===== src/rtl/clk_div_pkg.sv =====
// Shared constants and helpers for the clock-enable divider bank.
package clk_div_pkg;

  localparam int DIV_OFF   = 0;
  localparam int DIV_PIX25 = 2;
  localparam int DIV_1KHZ  = 50000;
  localparam int DIV_AUDIO = 1134;

  // Channel-select width; a single channel still gets one select bit.
  function automatic int cfg_ch_w(input int num_ch);
    return (num_ch > 1) ? $clog2(num_ch) : 1;
  endfunction

endpackage


===== src/rtl/clk_div_channel.sv =====
// One divider slice: counts 0..div-1 and emits a wrap tick plus a square-wave phase flag.
module clk_div_channel
  import clk_div_pkg::*;
#(
  parameter int CNT_W       = 16,
  parameter int DEFAULT_DIV = 2
) (
  input  logic             clk,
  input  logic             rst_n,
  input  logic             sync,
  input  logic             load,
  input  logic             load_now,
  input  logic [CNT_W-1:0] new_div,
  output logic             tick,
  output logic             sq,
  output logic             wrap,
  output logic             idle
);

  logic [CNT_W-1:0] div_r, count_r, div_s, count_s;
  logic             tick_r, sq_r, tick_s, sq_s;
  logic [CNT_W:0]   half_s;

  // Next-state: sync beats immediate load, which beats halt and wrap.
  always_comb begin
    idle    = (div_r == CNT_W'(DIV_OFF));
    wrap    = !idle && (count_r == (div_r - CNT_W'(1)));
    half_s  = ({1'b0, div_r} + {{CNT_W{1'b0}}, 1'b1}) >> 1;
    div_s   = div_r;
    count_s = '0;
    tick_s  = 1'b0;
    sq_s    = 1'b0;
    if (sync) begin
      if (load || load_now) begin
        div_s = new_div;
      end else begin
        div_s = div_r;
      end
    end else if (load_now) begin
      div_s = new_div;
    end else if (idle) begin
      count_s = '0;
    end else if (wrap) begin
      tick_s = 1'b1;
      if (load) begin
        div_s = new_div;
      end else begin
        div_s = div_r;
      end
    end else begin
      count_s = count_r + CNT_W'(1);
      sq_s    = ({1'b0, count_s} >= half_s);
    end
  end

  // Channel state register.
  always_ff @(posedge clk or negedge rst_n) begin
    if (!rst_n) begin
      div_r   <= CNT_W'(DEFAULT_DIV);
      count_r <= '0;
      tick_r  <= 1'b0;
      sq_r    <= 1'b0;
    end else begin
      div_r   <= div_s;
      count_r <= count_s;
      tick_r  <= tick_s;
      sq_r    <= sq_s;
    end
  end

  assign tick = tick_r;
  assign sq   = sq_r;

endmodule


===== src/rtl/clk_div_bank.sv =====
// NUM_CH programmable clock-enable generators with a single-slot, glitch-free retune port.
module clk_div_bank
  import clk_div_pkg::*;
#(
  parameter int NUM_CH      = 4,
  parameter int CNT_W       = 16,
  parameter int DEFAULT_DIV = 2
) (
  input  logic                          clk,
  input  logic                          rst_n,
  input  logic                          sync,
  input  logic                          cfg_valid,
  output logic                          cfg_ready,
  input  logic [cfg_ch_w(NUM_CH)-1:0]   cfg_ch,
  input  logic [CNT_W-1:0]              cfg_div,
  output logic [NUM_CH-1:0]             tick,
  output logic [NUM_CH-1:0]             sq
);

  localparam int CH_W = cfg_ch_w(NUM_CH);

  logic              pend_r, ready_r;
  logic [CH_W-1:0]   pend_ch_r;
  logic [CNT_W-1:0]  pend_div_r;
  logic              accept_s, valid_ch_s, now_s, commit_s;
  logic [NUM_CH-1:0] sel_s, wrap_s, idle_s, load_s, load_now_s;

  // Decode the pending target and decide when it commits.
  always_comb begin
    for (int i = 0; i < NUM_CH; i++) begin
      sel_s[i] = pend_r && (pend_ch_r == CH_W'(i));
    end
    accept_s   = cfg_valid && ready_r;
    valid_ch_s = (int'(cfg_ch) < NUM_CH);
    // Enabling from or disabling to zero needs no period boundary to stay glitch-free.
    now_s      = pend_r && ((|(sel_s & idle_s)) || (pend_div_r == CNT_W'(DIV_OFF)));
    commit_s   = pend_r && (sync || now_s || (|(sel_s & wrap_s)));
    if (now_s) begin
      load_s     = '0;
      load_now_s = sel_s;
    end else begin
      load_s     = sel_s;
      load_now_s = '0;
    end
  end

  // Pending slot and ready flag.
  always_ff @(posedge clk or negedge rst_n) begin
    if (!rst_n) begin
      pend_r     <= 1'b0;
      pend_ch_r  <= '0;
      pend_div_r <= '0;
      ready_r    <= 1'b1;
    end else if (accept_s) begin
      pend_r     <= valid_ch_s;
      pend_ch_r  <= cfg_ch;
      pend_div_r <= cfg_div;
      ready_r    <= 1'b0;
    end else if (commit_s) begin
      pend_r     <= 1'b0;
      ready_r    <= 1'b1;
    end else begin
      ready_r    <= !pend_r;
    end
  end

  assign cfg_ready = ready_r;

  for (genvar g = 0; g < NUM_CH; g++) begin : g_ch
    clk_div_channel #(
      .CNT_W       (CNT_W),
      .DEFAULT_DIV (DEFAULT_DIV)
    ) u_ch (
      .clk      (clk),
      .rst_n    (rst_n),
      .sync     (sync),
      .load     (load_s[g]),
      .load_now (load_now_s[g]),
      .new_div  (pend_div_r),
      .tick     (tick[g]),
      .sq       (sq[g]),
      .wrap     (wrap_s[g]),
      .idle     (idle_s[g])
    );
  end

endmodule


===== config.mk =====
export PLATFORM = asap7
export DESIGN_NAME = clk_div_bank
export DESIGN_NICKNAME = d
export VERILOG_FILES = /design/src/rtl/clk_div_pkg.sv /design/src/rtl/clk_div_channel.sv /design/src/rtl/clk_div_bank.sv
export SDC_FILE = /design/constraint.sdc
export NUM_CORES = 1
export LEC_CHECK = 0
export BUFFER_PORTS_ARGS = -buffer_cell BUFx2_ASAP7_75t_R
export CORE_UTILIZATION = 34
export CORNER = TC
export DETAILED_ROUTE_END_ITERATION = 8
export GPL_ROUTABILITY_DRIVEN = 0
export MAX_ROUTING_LAYER = M5
export PLACE_DENSITY_LB_ADDON = 0.2
export SETUP_SLACK_MARGIN = 5.0
export SLEW_MARGIN = 20
export SYNTH_ARGS = -nofsm -noshare
export SYNTH_HDL_FRONTEND = slang
export SYNTH_SLANG_ARGS = --single-unit

===== constraint.sdc =====
# times in ps, capacitances in fF
create_clock -name clk -period 470 [get_ports clk]
set_input_delay 0 -clock clk [delete_from_list [all_inputs] [get_ports clk]]
set_output_delay 0 -clock clk [all_outputs]
set_load 10 [all_outputs]

===== asap7_excerpts/config.mk =====
# From asap7/config.mk (excerpt)
# The design's config.mk overrides what is set with ?=.
export DONT_USE_CELLS          = *x1p*_ASAP7* *xp*_ASAP7*
export DONT_USE_CELLS          += SDF* ICG*
export MIN_ROUTING_LAYER       ?= M2
export MIN_CLK_ROUTING_LAYER   ?= M4
export MAX_ROUTING_LAYER       ?= M7

===== asap7_excerpts/tech.lef =====
# From asap7/lef/asap7_tech_1x_201209.lef (excerpt)
LAYER M2
  TYPE ROUTING ;
  DIRECTION HORIZONTAL ;
  WIDTH 0.018 ;
  PITCH 0.045 0.036 ;
END M2
LAYER M3
  TYPE ROUTING ;
  DIRECTION VERTICAL ;
  PITCH 0.036 ;
  WIDTH 0.018 ;
END M3
LAYER M4
  TYPE ROUTING ;
  DIRECTION HORIZONTAL ;
  PITCH 0.048 ;
  WIDTH 0.024 ;
END M4
LAYER M5
  TYPE ROUTING ;
  DIRECTION VERTICAL ;
  PITCH 0.048 ;
  WIDTH 0.024 ;
END M5
LAYER M6
  TYPE ROUTING ;
  DIRECTION HORIZONTAL ;
  PITCH 0.064 ;
  WIDTH 0.032 ;
END M6
LAYER M7
  TYPE ROUTING ;
  DIRECTION VERTICAL ;
  PITCH 0.064 ;
  WIDTH 0.032 ;
  TYPE ROUTING ;
  DIRECTION VERTICAL ;
END M7
# From asap7/lef/asap7sc7p5t_28_R_1x_220121a.lef (excerpt)
SITE asap7sc7p5t
  CLASS CORE ;
  SIZE 0.054 BY 0.270 ;
END asap7sc7p5t

===== asap7_excerpts/setRC.tcl =====
# From asap7/setRC.tcl (excerpt)
# kohm/um and fF/um, for estimates until the routed wires are extracted.
set_layer_rc -layer M2 -resistance 4.62311E-02 -capacitance 1.84542E-01
set_layer_rc -layer M3 -resistance 3.63251E-02 -capacitance 1.53955E-01
set_layer_rc -layer M4 -resistance 2.03083E-02 -capacitance 1.89434E-01
set_layer_rc -layer M5 -resistance 1.93005E-02 -capacitance 1.71593E-01
set_layer_rc -layer M6 -resistance 1.18619E-02 -capacitance 1.76146E-01
set_layer_rc -layer M7 -resistance 1.25311E-02 -capacitance 1.47030E-01
set_wire_rc -signal -resistance 3.23151E-02 -capacitance 1.73323E-01
set_wire_rc -clock -resistance 5.13971E-02 -capacitance 1.44549E-01

===== asap7_excerpts/cells.lib =====
/* Parts of the Liberty data used for synthesis and timing (excerpt, values as in the source). It
   holds, for a selection of cell families, the type with the most instances after synthesis of run
   1. Some cells of the worst setup path after layout of run 1 are included. Delay tables are given
   for some arcs of that path. Where several tables fit an arc's edges, the slowest sets its delay;
   tables that set no delay on this path are left out. Further tables are examples, with their first
   few index points only. Units and nominal conditions, the same in each file, are given once.
   Everything else is left out. */
/* asap7/lib/NLDM/asap7sc7p5t_AO_RVT_TT_nldm_211120.lib.gz */
library (asap7sc7p5t_AO_RVT_TT_nldm_211120) {
  delay_model : table_lookup;
  capacitive_load_unit (1,ff);
  leakage_power_unit : "1pW";
  time_unit : "1ps";
  voltage_unit : "1V";
  nom_temperature : 25;
  nom_voltage : 0.7;
  operating_conditions (PVT_0P7V_25C) {
    process : 1;
    temperature : 25;
    voltage : 0.7;
  }
  lu_table_template (delay_template_7x7_x1) {
    variable_1 : input_net_transition;
    variable_2 : total_output_net_capacitance;
  }
  cell (AO32x1_ASAP7_75t_R) {
    area : 0.11664;
    pin (Y) {
      direction : output;
      function : "(A1 * A2 * A3) + (B1 * B2)";
      timing () {
        related_pin : "A1";
        timing_sense : positive_unate;
        timing_type : combinational;
        when : "(A2 * A3 * B1 * !B2)";
        cell_fall (delay_template_7x7_x1) {
          index_1 ("5, 10, 20, 40, 80, 160, 320");
          index_2 ("0.72, 1.44, 2.88, 5.76, 11.52, 23.04, 46.08");
          values ( \
            "26.703, 30.087, 35.7559, 45.7711, 64.7275, 102.154, 176.843", \
            "27.9323, 31.2992, 36.9718, 46.9975, 65.9508, 103.386, 178.066", \
            "30.3594, 33.7406, 39.4078, 49.4308, 68.4063, 105.84, 180.523", \
            "35.1016, 38.5225, 44.2085, 54.2992, 73.2537, 110.69, 185.373", \
            "42.2387, 45.8623, 51.795, 62.0807, 81.1767, 118.636, 193.293", \
            "52.9263, 56.8324, 63.0898, 73.6315, 92.8523, 130.64, 205.261", \
            "68.7386, 73.1123, 79.7995, 90.7806, 110.367, 147.998, 223.072" \
          );
        }
      }
    }
    pin (A1) {
      direction : input;
      capacitance : 0.502399;
    }
    pin (A2) {
      direction : input;
      capacitance : 0.416872;
    }
    pin (A3) {
      direction : input;
      capacitance : 0.465327;
    }
    pin (B1) {
      direction : input;
      capacitance : 0.443051;
    }
    pin (B2) {
      direction : input;
      capacitance : 0.401133;
    }
  }
}
/* asap7/lib/NLDM/asap7sc7p5t_INVBUF_RVT_TT_nldm_220122.lib.gz */
library (asap7sc7p5t_INVBUF_RVT_TT_nldm_211120) {
  cell (INVx1_ASAP7_75t_R) {
    area : 0.04374;
    leakage_power () {
      value : 51.1588;
    }
    pin (Y) {
      direction : output;
      function : "!A";
    }
    pin (A) {
      direction : input;
      capacitance : 0.619928;
    }
  }
}
/* asap7/lib/NLDM/asap7sc7p5t_OA_RVT_TT_nldm_211120.lib.gz */
library (asap7sc7p5t_OA_RVT_TT_nldm_211120) {
  power_lut_template (power_template_7x7_x1) {
    variable_1 : input_transition_time;
    variable_2 : total_output_net_capacitance;
  }
  cell (OA21x2_ASAP7_75t_R) {
    area : 0.10206;
    leakage_power () {
      value : 177.822;
    }
    pin (Y) {
      direction : output;
      function : "(A1 * B) + (A2 * B)";
      internal_power () {
        related_pin : "B";
        when : "(!A1 * A2)";
        rise_power (power_template_7x7_x1) {
          index_1 ("5, 10, 20");
          index_2 ("1.44, 2.88");
          values ( \
            "0.171632, 0.179926", \
            "0.167973, 0.176017", \
            "0.163838, 0.167562" \
          );
        }
      }
    }
    pin (A1) {
      direction : input;
      capacitance : 0.554684;
    }
    pin (A2) {
      direction : input;
      capacitance : 0.584891;
    }
    pin (B) {
      direction : input;
      capacitance : 0.572654;
    }
  }
}
/* asap7/lib/NLDM/asap7sc7p5t_SEQ_RVT_TT_nldm_220123.lib */
library (asap7sc7p5t_SEQ_RVT_TT_nldm_220123) {
  lu_table_template (delay_template_7x7) {
    variable_1 : input_net_transition;
    variable_2 : total_output_net_capacitance;
  }
  power_lut_template (passive_power_template_7x1) {
    variable_1 : input_transition_time;
  }
  cell (DFFASRHQNx1_ASAP7_75t_R) {
    area : 0.37908;
    leakage_power () {
      value : 288.555;
    }
    pin (QN) {
      direction : output;
      function : "IQN";
      timing () {
        related_pin : "CLK";
        timing_sense : non_unate;
        timing_type : rising_edge;
        cell_fall (delay_template_7x7) {
          index_1 ("5, 10, 20, 40, 80, 160, 320");
          index_2 ("0.72, 1.44, 2.88, 5.76, 11.52, 23.04, 46.08");
          values ( \
            "52.3163, 58.133, 67.2161, 80.6453, 102.26, 141.037, 216.121", \
            "54.0278, 59.8579, 68.9454, 82.3745, 103.994, 142.767, 217.848", \
            "57.3852, 63.2169, 72.3062, 85.7377, 107.359, 146.133, 221.215", \
            "63.0432, 68.8819, 77.9739, 91.4094, 113.046, 151.79, 226.828", \
            "71.2421, 77.1001, 86.1947, 99.6339, 121.274, 160.028, 235.072", \
            "82.509, 88.3227, 97.4044, 110.844, 132.466, 171.227, 246.26", \
            "97.6352, 103.419, 112.47, 125.896, 147.549, 186.348, 261.403" \
          );
        }
      }
    }
    pin (CLK) {
      direction : input;
      capacitance : 0.462899;
      internal_power () {
        when : "(!D * !RESETN * !SETN * !QN)";
        rise_power (passive_power_template_7x1) {
          index_1 ("5, 10, 20");
          values ( \
            "0.267014, 0.264108, 0.259228" \
          );
        }
      }
    }
    pin (D) {
      direction : input;
      capacitance : 0.561679;
    }
    pin (RESETN) {
      direction : input;
      capacitance : 0.73979;
    }
    pin (SETN) {
      direction : input;
      capacitance : 1.07945;
    }
    ff (IQN,IQNN) {
      clear : "!SETN";
      clocked_on : "CLK";
      next_state : "!D";
      preset : "!RESETN";
    }
  }
}
/* asap7/lib/NLDM/asap7sc7p5t_SIMPLE_RVT_TT_nldm_211120.lib.gz */
library (asap7sc7p5t_SIMPLE_RVT_TT_nldm_211120) {
  lu_table_template (delay_template_7x7_x1) {
    variable_1 : input_net_transition;
    variable_2 : total_output_net_capacitance;
  }
  cell (NAND2x1_ASAP7_75t_R) {
    area : 0.08748;
    leakage_power () {
      value : 91.2355;
    }
    pin (Y) {
      direction : output;
      function : "(!A) + (!B)";
    }
    pin (A) {
      direction : input;
      capacitance : 0.990183;
    }
    pin (B) {
      direction : input;
      capacitance : 0.990331;
    }
  }
  cell (XNOR2x1_ASAP7_75t_R) {
    area : 0.17496;
    pin (Y) {
      direction : output;
      function : "(A * B) + (!A * !B)";
      timing () {
        related_pin : "B";
        timing_sense : positive_unate;
        timing_type : combinational;
        when : "A";
        cell_fall (delay_template_7x7_x1) {
          index_1 ("5, 10, 20, 40, 80, 160, 320");
          index_2 ("0.72, 1.44, 2.88, 5.76, 11.52, 23.04, 46.08");
          values ( \
            "17.3507, 19.8004, 24.2503, 32.6754, 49.1452, 81.8777, 147.213", \
            "19.1761, 21.5968, 26.0556, 34.4887, 50.9703, 83.7253, 149.04", \
            "22.696, 25.1206, 29.5674, 38.0097, 54.4997, 87.2699, 152.594", \
            "28.4958, 30.9651, 35.5032, 43.9435, 60.4816, 93.2513, 158.608", \
            "36.5114, 39.0664, 43.6352, 52.0927, 68.6626, 101.473, 166.807", \
            "47.3347, 50.1134, 54.8961, 63.4127, 79.9219, 112.735, 178.112", \
            "62.1633, 65.3265, 70.4781, 79.2042, 95.6688, 128.389, 193.74" \
          );
        }
      }
    }
    pin (A) {
      direction : input;
      capacitance : 1.51956;
    }
    pin (B) {
      direction : input;
      capacitance : 1.51635;
    }
  }
}

The excerpt's cells in the synthesized netlist of run 1.
Cells by type: DFFASRHQNx1 (number 156, total area 59.136 um^2); INVx1 (number 123, total area 5.380 um^2); OA21x2 (number 115, total area 11.737 um^2); NAND2x1 (number 112, total area 9.798 um^2); AO32x1 (number 18, total area 2.100 um^2); XNOR2x1 (number 4, total area 0.700 um^2); types not in the excerpt (38) (number 884, total area 98.021 um^2); total (number 1412, total area 186.872 um^2).

Worst setup path after layout of run 1, arc by arc. Loads are pin plus wire capacitance. Wire resistance can move a delay away from a plain table lookup.

Path kind: flip-flop to flip-flop. Clock arrival at the launching flip-flop: 82.4 ps.

Arc by arc: DFFASRHQNx1 (timing arc CLK->QN, edges rise->fall, wire delay to the input 0.0 ps, input slew 13.6 ps, fanout 2, load 2.37 fF, arc delay 66.7 ps, output arrival 149.2 ps); BUFx4f (timing arc A->Y, edges fall->fall, wire delay to the input 0.3 ps, input slew 35.2 ps, fanout 12, load 10.24 fF, arc delay 33.7 ps, output arrival 183.2 ps); OR5x1 (timing arc E->Y, edges fall->fall, wire delay to the input 2.2 ps, input slew 25.4 ps, fanout 3, load 2.70 fF, arc delay 60.1 ps, output arrival 245.4 ps); OR5x1 (timing arc E->Y, edges fall->fall, wire delay to the input 0.2 ps, input slew 31.0 ps, fanout 2, load 1.41 fF, arc delay 54.5 ps, output arrival 300.2 ps); OR3x2 (timing arc C->Y, edges fall->fall, wire delay to the input 0.1 ps, input slew 22.3 ps, fanout 2, load 2.41 fF, arc delay 41.3 ps, output arrival 341.6 ps); XNOR2x1 (timing arc B->Y, edges fall->fall, wire delay to the input 0.2 ps, input slew 18.6 ps, fanout 1, load 1.59 fF, arc delay 25.0 ps, output arrival 366.8 ps); XNOR2x1 (timing arc B->Y, edges fall->fall, wire delay to the input 0.1 ps, input slew 19.1 ps, fanout 1, load 0.55 fF, arc delay 21.8 ps, output arrival 388.7 ps); OA211x2 (timing arc C->Y, edges fall->fall, wire delay to the input 0.1 ps, input slew 12.0 ps, fanout 2, load 1.24 fF, arc delay 38.8 ps, output arrival 427.5 ps); AO32x1 (timing arc A1->Y, edges fall->fall, wire delay to the input 0.1 ps, input slew 14.6 ps, fanout 1, load 1.01 fF, arc delay 30.4 ps, output arrival 458.0 ps); OA221x2 (timing arc B1->Y, edges fall->fall, wire delay to the input 0.1 ps, input slew 13.7 ps, fanout 1, load 0.81 fF, arc delay 31.9 ps, output arrival 490.0 ps); OA21x2 (timing arc A2->Y, edges fall->fall, wire delay to the input 0.1 ps, input slew 11.3 ps, fanout 1, load 0.64 fF, arc delay 23.6 ps, output arrival 513.6 ps); OA21x2 (timing arc A2->Y, edges fall->fall, wire delay to the input 0.0 ps, input slew 8.5 ps, fanout 1, load 0.64 fF, arc delay 22.8 ps, output arrival 536.4 ps).

Data arrival time: 536.5 ps. Required time: 542.8 ps. Path slack: 6.3 ps.

==> results of run 1 <==
logic make-up after synthesis:
kind of cell / after synthesis / synth area share (%)
AO/OA/AOI/OAI: 347 / 20.6
adder cells (fa/ha/maj): 9 / 0.632
other: 1 / 0.0234
flip-flops: 156 / 31.6
XOR/XNOR: 151 / 13.0
AND/OR/NAND/NOR: 524 / 26.8
buffers and inverters: 224 / 7.36
worst max-delay path: stages (launching register included):
cell         delay, ps
DFFASRHQNx1         67
BUFx4f              34
OR5x1               60
OR5x1               55
OR3x2               41
XNOR2x1             25
XNOR2x1             22
OA211x2             39
AO32x1              30
OA221x2             32
OA21x2              24
OA21x2              23
Yosys cell counts, types with 2 or more instances:
| library cell | number |
|---|---|
| OR4x1 | 25 |
| OA211x2 | 38 |
| OA22x2 | 7 |
| XNOR2x2 | 90 |
| AO21x1 | 73 |
| BUFx6f | 10 |
| AND2x2 | 81 |
| OR3x1 | 71 |
| XOR2x2 | 57 |
| OR5x1 | 13 |
| OAI21x1 | 33 |
| OAI22x1 | 7 |
| AO221x1 | 10 |
| AND5x2 | 6 |
| AO32x1 | 18 |
| INVx1 | 123 |
| BUFx3 | 16 |
| AND3x1 | 72 |
| AND4x1 | 26 |
| NOR3x1 | 8 |
| OA21x2 | 115 |
| BUFx2 | 74 |
| MAJx2 | 9 |
| AND4x2 | 2 |
| NOR2x1 | 59 |
| NAND3x1 | 6 |
| AND5x1 | 16 |
| OR2x2 | 24 |
| NAND2x1 | 112 |
| AOI211x1 | 9 |
| AO22x1 | 14 |
| DFFASRHQNx1 | 156 |
| XNOR2x1 | 4 |
| AOI21x1 | 18 |
per-layer routing:
metal | vias to the layer above | track usage, % | wire (um)
M6 | 0 | - | 0
M5 | 0 | 1.68 | 57
M7 | - | - | 0
M1 | 5315 | - | -
M4 | 44 | 1.66 | 211
M3 | 422 | 16.3 | 2100
M2 | 7794 | 17.9 | 1730
where the power goes:
| part | internal [mW] | total [mW] | switching [mW] |
|---|---|---|---|
| Sequential | 0.459 | 0.576 | 0.116 |
| Clock | 0.272 | 0.470 | 0.198 |
| Combinational | 0.607 | 1.16 | 0.550 |
what timing repair did:
action,4_1_cts,5_1_grt
endpoints found under the setup margin,0,31
gates resized for setup,0,5
endpoints found under the hold margin,88,0
hold buffers,78,0
setup buffers,0,5
sequential cells by signal, summed over array words and instances, names as in the netlist:
signal and count:
cfg_ready 1, g_ch.u_ch.count_r 64, g_ch.u_ch.div_r 64, g_ch.u_ch.sq 4
g_ch.u_ch.tick 4, pend_ch_r 2, pend_div_r 16, pend_r 1
metrics by stage:
step	setup slack (ps)	cell area [um^2]	total power [mW]	util (%)
2_1_floorplan	7.25	194	1.55	-
3_3_place_gp	14.1	202	1.70	37.2
3_5_place_dp	12.8	202	1.71	37.2
4_1_cts	5.46	215	2.20	39.6
5_1_grt	-0.489	216	2.29	39.9
6_report	6.26	216	2.20	39.9
final cells by class:
| type | instances | area (um^2) | area share [%] |
|---|---|---|---|
| inverters | 123 | 5.38 | 2.49 |
| clock buffers | 19 | 5.69 | 2.63 |
| clock inverters | 12 | 1.90 | 0.876 |
| multi-input cells | 1032 | 114 | 52.8 |
| flip-flops and latches | 156 | 59.1 | 27.3 |
| repair buffers | 220 | 18.3 | 8.45 |
| tie cells | 156 | 6.82 | 3.15 |
| well taps | 172 | 5.02 | 2.32 |
worst max path at each step:
stage               slack [ps]                   from                endpoint
floorplan                    7  g_ch[0].u_ch.div_r[1]         g_ch[0].u_ch.sq
global placement            14  g_ch[2].u_ch.div_r[0]   g_ch[2].u_ch.div_r[0]
detailed placement          13  g_ch[2].u_ch.div_r[0]   g_ch[2].u_ch.div_r[6]
CTS                          5  g_ch[2].u_ch.div_r[0]  g_ch[2].u_ch.div_r[10]
global route              -0.5  g_ch[0].u_ch.div_r[2]         g_ch[0].u_ch.sq
finish                       6  g_ch[2].u_ch.div_r[0]         g_ch[2].u_ch.sq
==> reports/qor.txt, run 1 <==
Max-cap viol count - 0
Max IR drop VDD - 3660 uV
GRT Util Overall - 10.1%
Status - complete, no violations
Vias in the first global route - 12200
Ratio of cells with drive above 1 in the final layout - 40.2%
Synth Instances - 1412
CP startpoint kind - register
Fin cells - 1890
CTS clk-pin slew, worst paths - 14 ps
FP Rows - 86
Crit Reg-Reg Startpoint - g_ch[2].u_ch.div_r[0]
Worst EP arrival - 536 ps
Syn Area/Cell - 0.132 um^2
Worst Hold Class - input port to asynchronous set/reset pin
Leak pwr - 173 nW
Vias post-DR - 13600
First-pass GRT wire length - 6370 um
Tightest Pin Transition - 180 ps
R2r setup slk - 6 ps
Fin Hold WS - 1.76 ps
CTS Buf Count - 17
Min Clock Period, post-route - 464 ps
GRT overflow - 0
Most used DFF post-synth - DFFASRHQNx1
Ports - 31
Cell Area, Synth - 187 um^2
Residual DRC - 0
Worst Path Max Fanout - 12
Die extent in y - 25.4 um
Largest net degree at the start of global routing - 55
Fin Setup TNS - 0 ps
Total detailed-routing wirelength - 4090 um
Ys Warns - 1
Routed WL per cell - 2.17 um
Post-route ant nets - 0
Fill count - 2775
Top cells by area, synth - DFFASRHQNx1 32%, XNOR2x2 7.7%, OA21x2 6.3%
Sequential area share after synthesis - 31.6%
Top cell type's share of synthesized area - 31.6%
Final setup viols - 0
Worst skew pair latency - 83 ps
Crit Path Category - register to register
Most frequent cells in the layout - 156 x DFFASRHQNx1, 156 x TIEHIx1, 123 x INVx1
Clock sinks - 156
Period utilization - 98.7%
Fin Clk Skew - 7.82 ps
Die W - 25.4 um
CTS tree - done
Pwr dens - 10200 nW/um^2
Port bufs - 30
Worst Reg-to-Reg Cells - 11
Max Clock Freq - 2160 MHz
Crit path required time - 543 ps
Mean number of vias per cell - 7.18
Synthesized flop and latch total - 156
Synth unique cells - 44
Starting Density - 34.4%
Fraction of registers with async set/reset - 100%
Detailed placement HPWL - 3090 um
DRT Pass-1 Iters - 3
Core area - 543 um^2
Final hold vios - 0
H-tree levels - 4
Relative slew slack - 43.9%
Area Overhead vs Synth - 15.8%
Slew Viols, Final - 0
N_diodes - 0
Unrepaired setup endpoints after global routing - true
Cell taking the most area after synthesis - DFFASRHQNx1
Crit. End Element - register
Clock Tree Buf Depth - 2
Die area - 647 um^2
Final Net Count - 1728
Clock root buffer - BUFx8
Reg2Reg Capture Point - g_ch[2].u_ch.sq
DRT iter0 DRCs - 275
Placed cell count - 1772
Power figures use the tool's default switching activity.
==> inputs of run 2 (changes only) <==
Clock period 470 ps to 580 ps, I/O delays scaled along.
==> run 2 against run 1 <==
Clock power shrank 16%. Final cell count down 4.3%. Critical endpoint is now g_ch[0].u_ch.div_r[1]. Routed wire length is 2.8% lower. Sequential power shrank 6.8%. Global-route usage shrank 0.24 points.
==> reports/qor.txt, run 2 (synthesis gave the netlist of run 1 again) <==
Die W - 25.4 um
Die extent in y - 25.4 um
CP startpoint kind - register
Final Net Count - 1645
Clock root buffer - BUFx8
Max-cap viol count - 0
Pwr dens - 8240 nW/um^2
Die area - 647 um^2
Core area - 543 um^2
GRT Util Overall - 9.85%
Leak pwr - 161 nW
H-tree levels - 4
DRT iter0 DRCs - 265
Residual DRC - 0
Crit Path Category - register to register
Clock Tree Buf Depth - 2
First-pass GRT wire length - 6250 um
Worst skew pair latency - 85 ps
Post-route ant nets - 0
Largest net degree at the start of global routing - 61
Relative slew slack - 37.0%
CTS Buf Count - 17
Unrepaired setup endpoints after global routing - false
Routed WL per cell - 2.20 um
Most frequent cells in the layout - 156 x DFFASRHQNx1, 156 x TIEHIx1, 123 x INVx1
Port bufs - 30
Vias post-DR - 13200
Total detailed-routing wirelength - 3980 um
Critical Path Max Stage Delay - 93 ps
Ports - 31
Crit-path slowest cell - DFFASRHQNx1
CTS clk-pin slew, worst paths - 15 ps
Worst Reg-to-Reg Cells - 10
N_diodes - 0
Ratio of cells with drive above 1 in the final layout - 37.0%
Period utilization - 90.4%
Max IR drop VDD - 2930 uV
Cell count of the worst hold path - 6
CP Cell Sequence - AND4x2 > AND5x2 > AND3x1 > AO221x1 > OR2x2 > AO21x1 > NAND2x1 > OA21x2 > NAND2x1 > OA21x2
Slew Viols, Final - 0
Max Clock Freq - 1910 MHz
CTS tree - done
Min Clock Period, post-route - 524 ps
Final hold vios - 0
Detailed placement HPWL - 2950 um
GR Util M2 - 17.3%
GRT Max-Usage Layer - M2
Crit. End Element - register
Final setup viols - 0
DRT Pass-1 Iters - 4
Area Overhead vs Synth - 12.0%
Fin Clk Skew - 9.74 ps
Worst Hold Class - input port to register
Status - complete, no violations
Starting Density - 34.4%
Fin Hold WS - 5.45 ps
# Post-CTS Setup Buffers - 0
Vias in the first global route - 11900
FP Rows - 86
M3 GRT Util - 15.8%
Worst EP arrival - 587 ps
Fin Setup TNS - 0 ps
Crit path required time - 642 ps
Mean number of vias per cell - 7.31
M4 Usage GRT - 1.68%
Regs by FF count - g_ch.u_ch.count_r: 64 flops, g_ch.u_ch.div_r: 64 flops, pend_div_r: 16 flops
Tightest Pin Transition - 202 ps
GRT overflow - 0
Worst Path Max Fanout - 32
Clock sinks - 156
==> run 2: power by group <==
group,switching (mW),internal [mW]
Combinational,0.356,0.437
Sequential,0.164,0.372
Clock,0.174,0.221
Total,0.694,1.03
==> run 2: worst max-delay path, delay by kind of cell, from the launching register on <==
family	cells	cell delay [ps]
AND/OR/NAND/NOR	6	224
AO/OA/AOI/OAI	4	172
flip-flops	1	93
==> run 2: per-stage QoR <==
stage	total power [mW]	setup slack [ps]	std cells	utilization [%]	area, um^2
4_1_cts	1.73	63.2	1807	38.5	209
5_1_grt	1.79	35.7	1808	38.5	209
3_5_place_dp	1.32	65.7	1695	35.9	195
6_report	1.72	55.6	1808	38.5	209
2_1_floorplan	1.26	103	1567	-	194
3_3_place_gp	1.32	71.4	1695	35.9	195
==> run 2: layout make-up <==
type                       instances  area (um^2)
tie                              156         6.82
clock inverter                    14         2.87
clock buffer                      18         5.51
timing repair buffer             138         10.5
tap                              172         5.02
multi-input combinational       1031          114
sequential                       156         59.1
fill                            2797          334
inverter                         123         5.38
==> run 2: final timing paths <==
| path | start | end | slack [ps] |
|---|---|---|---|
| setup / recovery | g_ch[3].u_ch.div_r[0] | g_ch[0].u_ch.div_r[1] | 56 |
| hold / removal | cfg_ch[0] | pend_ch_r[0] | 5 |
| setup reg to reg | g_ch[3].u_ch.div_r[0] | g_ch[0].u_ch.div_r[1] | 56 |
| hold reg to reg | pend_div_r[14] | g_ch[2].u_ch.div_r[14] | 75 |
| max in group asynchronous | rst_n | g_ch[1].u_ch.div_r[1] | 435 |
| min in group asynchronous | rst_n | g_ch[1].u_ch.div_r[13] | 5 |
==> run 2: repair_timing <==
item	CTS	global route
resized for setup	0	0
hold buffers	80	1
hold endpoints to repair	82	4
==> run 2: layer usage <==
| metal | vias to the layer above | wire length (um) |
|---|---|---|
| M2 | 7630 | 1650 |
| M7 | - | 0 |
| M3 | 400 | 2050 |
| M6 | 0 | 0 |
| M4 | 46 | 205 |
| M1 | 5148 | - |
| M5 | 0 | 65 |
==> inputs of run 3 (changes only) <==
Settings changed: ABC_AREA set to 1, CTS_CLUSTER_SIZE set to 14, REMOVE_ABC_BUFFERS set to 1.
==> run 3 against run 2 <==
Final cell count increased by 20%. Synthesized area up 17%. Global-route usage grew 0.16 points. Total power grew 26%. Utilization fell by 0.48 points. Fmax grew 3.6%. Sequential cell count unchanged. Sequential power down 1%. Cell area up 15%. Clock-buffer cell count decreased by 1. Critical path type unchanged. Critical endpoint is now g_ch[2].u_ch.div_r[6]. Largest power group unchanged.
==> reports/qor.txt, run 3 <==
FP Rows - 93
# Post-CTS Setup Buffers - 0
Relative slew slack - 42.3%
Fin Setup TNS - 0 ps
Fin Clk Skew - 8.77 ps
Fin cells - 2162
Synth Instances - 1708
Starting Density - 34.3%
Post-place instance area - 228 um^2
Vias post-DR - 14500
Max Clock Freq - 1980 MHz
Most frequent cells in the layout - 237 x NOR2x1, 213 x INVx1, 197 x NAND2x1
Final hold vios - 0
Post-route setup slack - 73.8 ps
CTS Hold Buffers Added - 68
Tightest Pin Transition - 185 ps
Placed cell count - 2060
DRT Pass-1 Iters - 4
CP Cell Sequence - NAND2x2 > NOR2x2 > NAND2x2 > NOR2x2 > NAND2x2 > NOR2x1 > NAND2x1 > OAI21x1 > NOR3x2 > NOR2x2 > OAI21x1 > BUFx3 > INVx8 > OAI21x1 > NAND2x2
Top cell type's share of synthesized area - 27.2%
Final Net Count - 1938
GRT Util Overall - 10.0%
GRT Max-Usage Layer - M2
Max-cap viol count - 0
N_diodes - 0
Synth unique cells - 39
Detailed placement HPWL - 3660 um
Crit. End Element - register
M4 Usage GRT - 1.44%
Worst path bufs/invs - 2
Leak pwr - 168 nW
Final core occ - 38.1%
Finished Cell Area - 241 um^2
Mean number of vias per cell - 6.70
CTS Buf Count - 17
Ratio of cells with drive above 1 in the final layout - 23.4%
Pwr dens - 9030 nW/um^2
H-tree levels - 4
Routed WL per cell - 2.14 um
CP startpoint kind - register
Most used DFF post-synth - DFFASRHQNx1
Core area - 635 um^2
Post-route ant nets - 0
GRT overflow - 0
CTS tree - done
Critical Path Max Stage Delay - 91 ps
Crit path required time - 653 ps
Cell Area, Synth - 218 um^2
Port bufs - 30
Commonest non-fill, non-tap cell in the layout - NOR2x1
Largest delay share family, worst path - simple AND/OR/NAND/NOR gates
Worst Reg-to-Reg Cells - 15
Clock Tree Buf Depth - 2
First-pass GRT wire length - 7140 um
Die W - 27.3 um
R2r setup slk - 74 ps
Worst skew pair latency - 85 ps
Period utilization - 87.3%
Residual DRC - 0
CP Capture Point - g_ch[2].u_ch.div_r[6]
Worst Hold Class - input port to register
Clock sinks - 156
DRT iter0 DRCs - 231
Vias in the first global route - 13400
Syn Area/Cell - 0.128 um^2
Top cells by area, synth - DFFASRHQNx1 27%, XOR2x2 12%, NOR2x1 9.5%
Power Total - 2.18 mW
Critical path depth - 15
Crit Path Category - register to register
Critical Path Start - g_ch[3].u_ch.div_r[0]
Worst Path Max Fanout - 17
Commonest cells in the netlist - 237 x NOR2x1, 213 x INVx1, 197 x NAND2x1
Crit-path slowest cell - DFFASRHQNx1
Die area - 746 um^2
CTS clk-pin slew, worst paths - 15 ps
GR Util M2 - 19.2%
Unrepaired setup endpoints after global routing - false
Worst EP arrival - 580 ps
Slew Viols, Final - 0
Cell taking the most area after synthesis - DFFASRHQNx1
Ys Warns - 1
Crit Reg-Reg Startpoint - g_ch[3].u_ch.div_r[0]
Pre-CTS setup slack - 80.1 ps
Reg2Reg Capture Point - g_ch[2].u_ch.div_r[6]
Ports - 31
Fin Hold WS - 4.25 ps
Synthesized flop and latch total - 156
M3 GRT Util - 15.3%
Regs by FF count - g_ch.u_ch.count_r: 64 flops, g_ch.u_ch.div_r: 64 flops, pend_div_r: 16 flops
Max IR drop VDD - 3690 uV
Sequential area share after synthesis - 27.2%
Clock root buffer - BUFx8
Total detailed-routing wirelength - 4630 um
Count leader, synth - NOR2x1
Die extent in y - 27.3 um
Area Overhead vs Synth - 10.9%
Cell mode on critical path - NAND2x2
Largest net degree at the start of global routing - 61
Status - complete, no violations
Fraction of registers with async set/reset - 100%
Final setup viols - 0
Min Clock Period, post-route - 506 ps
## run 3: cell types whose count changed after synthesis, sizes merged, moves of 39 or more
cell and change:
OA21 -96, OAI21 +106, NAND2 +97, XOR2 +101, AOI21 +62, OR3 -57, NOR2 +184, NAND3 +66
XNOR2 -55, AND2 -39, INV +93
## run 3: worst min-delay path by stage
stage / cells past startpoint / slack, ps / startpoint / endpoint
after global routing: 6 / 1 / cfg_div[13] / pend_div_r[13]
after detailed placement: 1 / 32 / rst_n / g_ch[1].u_ch.div_r[4]
after floorplan: 0 / -27 / rst_n / cfg_ready
final: 5 / 4 / sync / g_ch[2].u_ch.count_r[0]
after global placement: 1 / 32 / rst_n / g_ch[1].u_ch.div_r[4]
after CTS: 6 / 0.2 / cfg_div[6] / pend_div_r[6]
## run 3: worst reg2reg max path, delay by kind of cell (launching register included)
family	cells	stage delay, ps
AND/OR/NAND/NOR	10	252
flip-flops	1	91
buffers and inverters	2	88
AO/OA/AOI/OAI	3	65
## run 3: cells by family after synthesis
group / after synthesis / share of synthesized area [%]
fa+ha+maj: 6 / 0.361
xor+xnor: 197 / 14.5
buf+inv: 294 / 7.62
compound gates: 292 / 15.0
simple gates: 762 / 35.3
other cells: 1 / 0.0201
flops: 156 / 27.2
## run 3: per-layer routing
layer	routed length, um	vias up
M1	-	5706
M2	2100	8340
M3	2280	381
M4	184	52
M5	69	0
M6	0	0
M7	0	-
## run 3: where the power goes
| group | internal, mW | switching (mW) | leakage, nW |
|---|---|---|---|
| Combinational | 0.559 | 0.703 | 133 |
| Clock | 0.215 | 0.175 | 10.8 |
| Sequential | 0.362 | 0.168 | 24.7 |
| Total | 1.14 | 1.04 | 168 |
## run 3: final cells by class
class	instances	area, um^2
Clock buffer	17	5.31
Clock inverter	15	3.15
Fill cell	3209	393
Inverter	216	9.58
Multi-Input combinational cell	1257	142
Sequential cell	156	59.1
Tap cell	233	6.79
Tie cell	156	6.82
Timing Repair Buffer	112	8.65
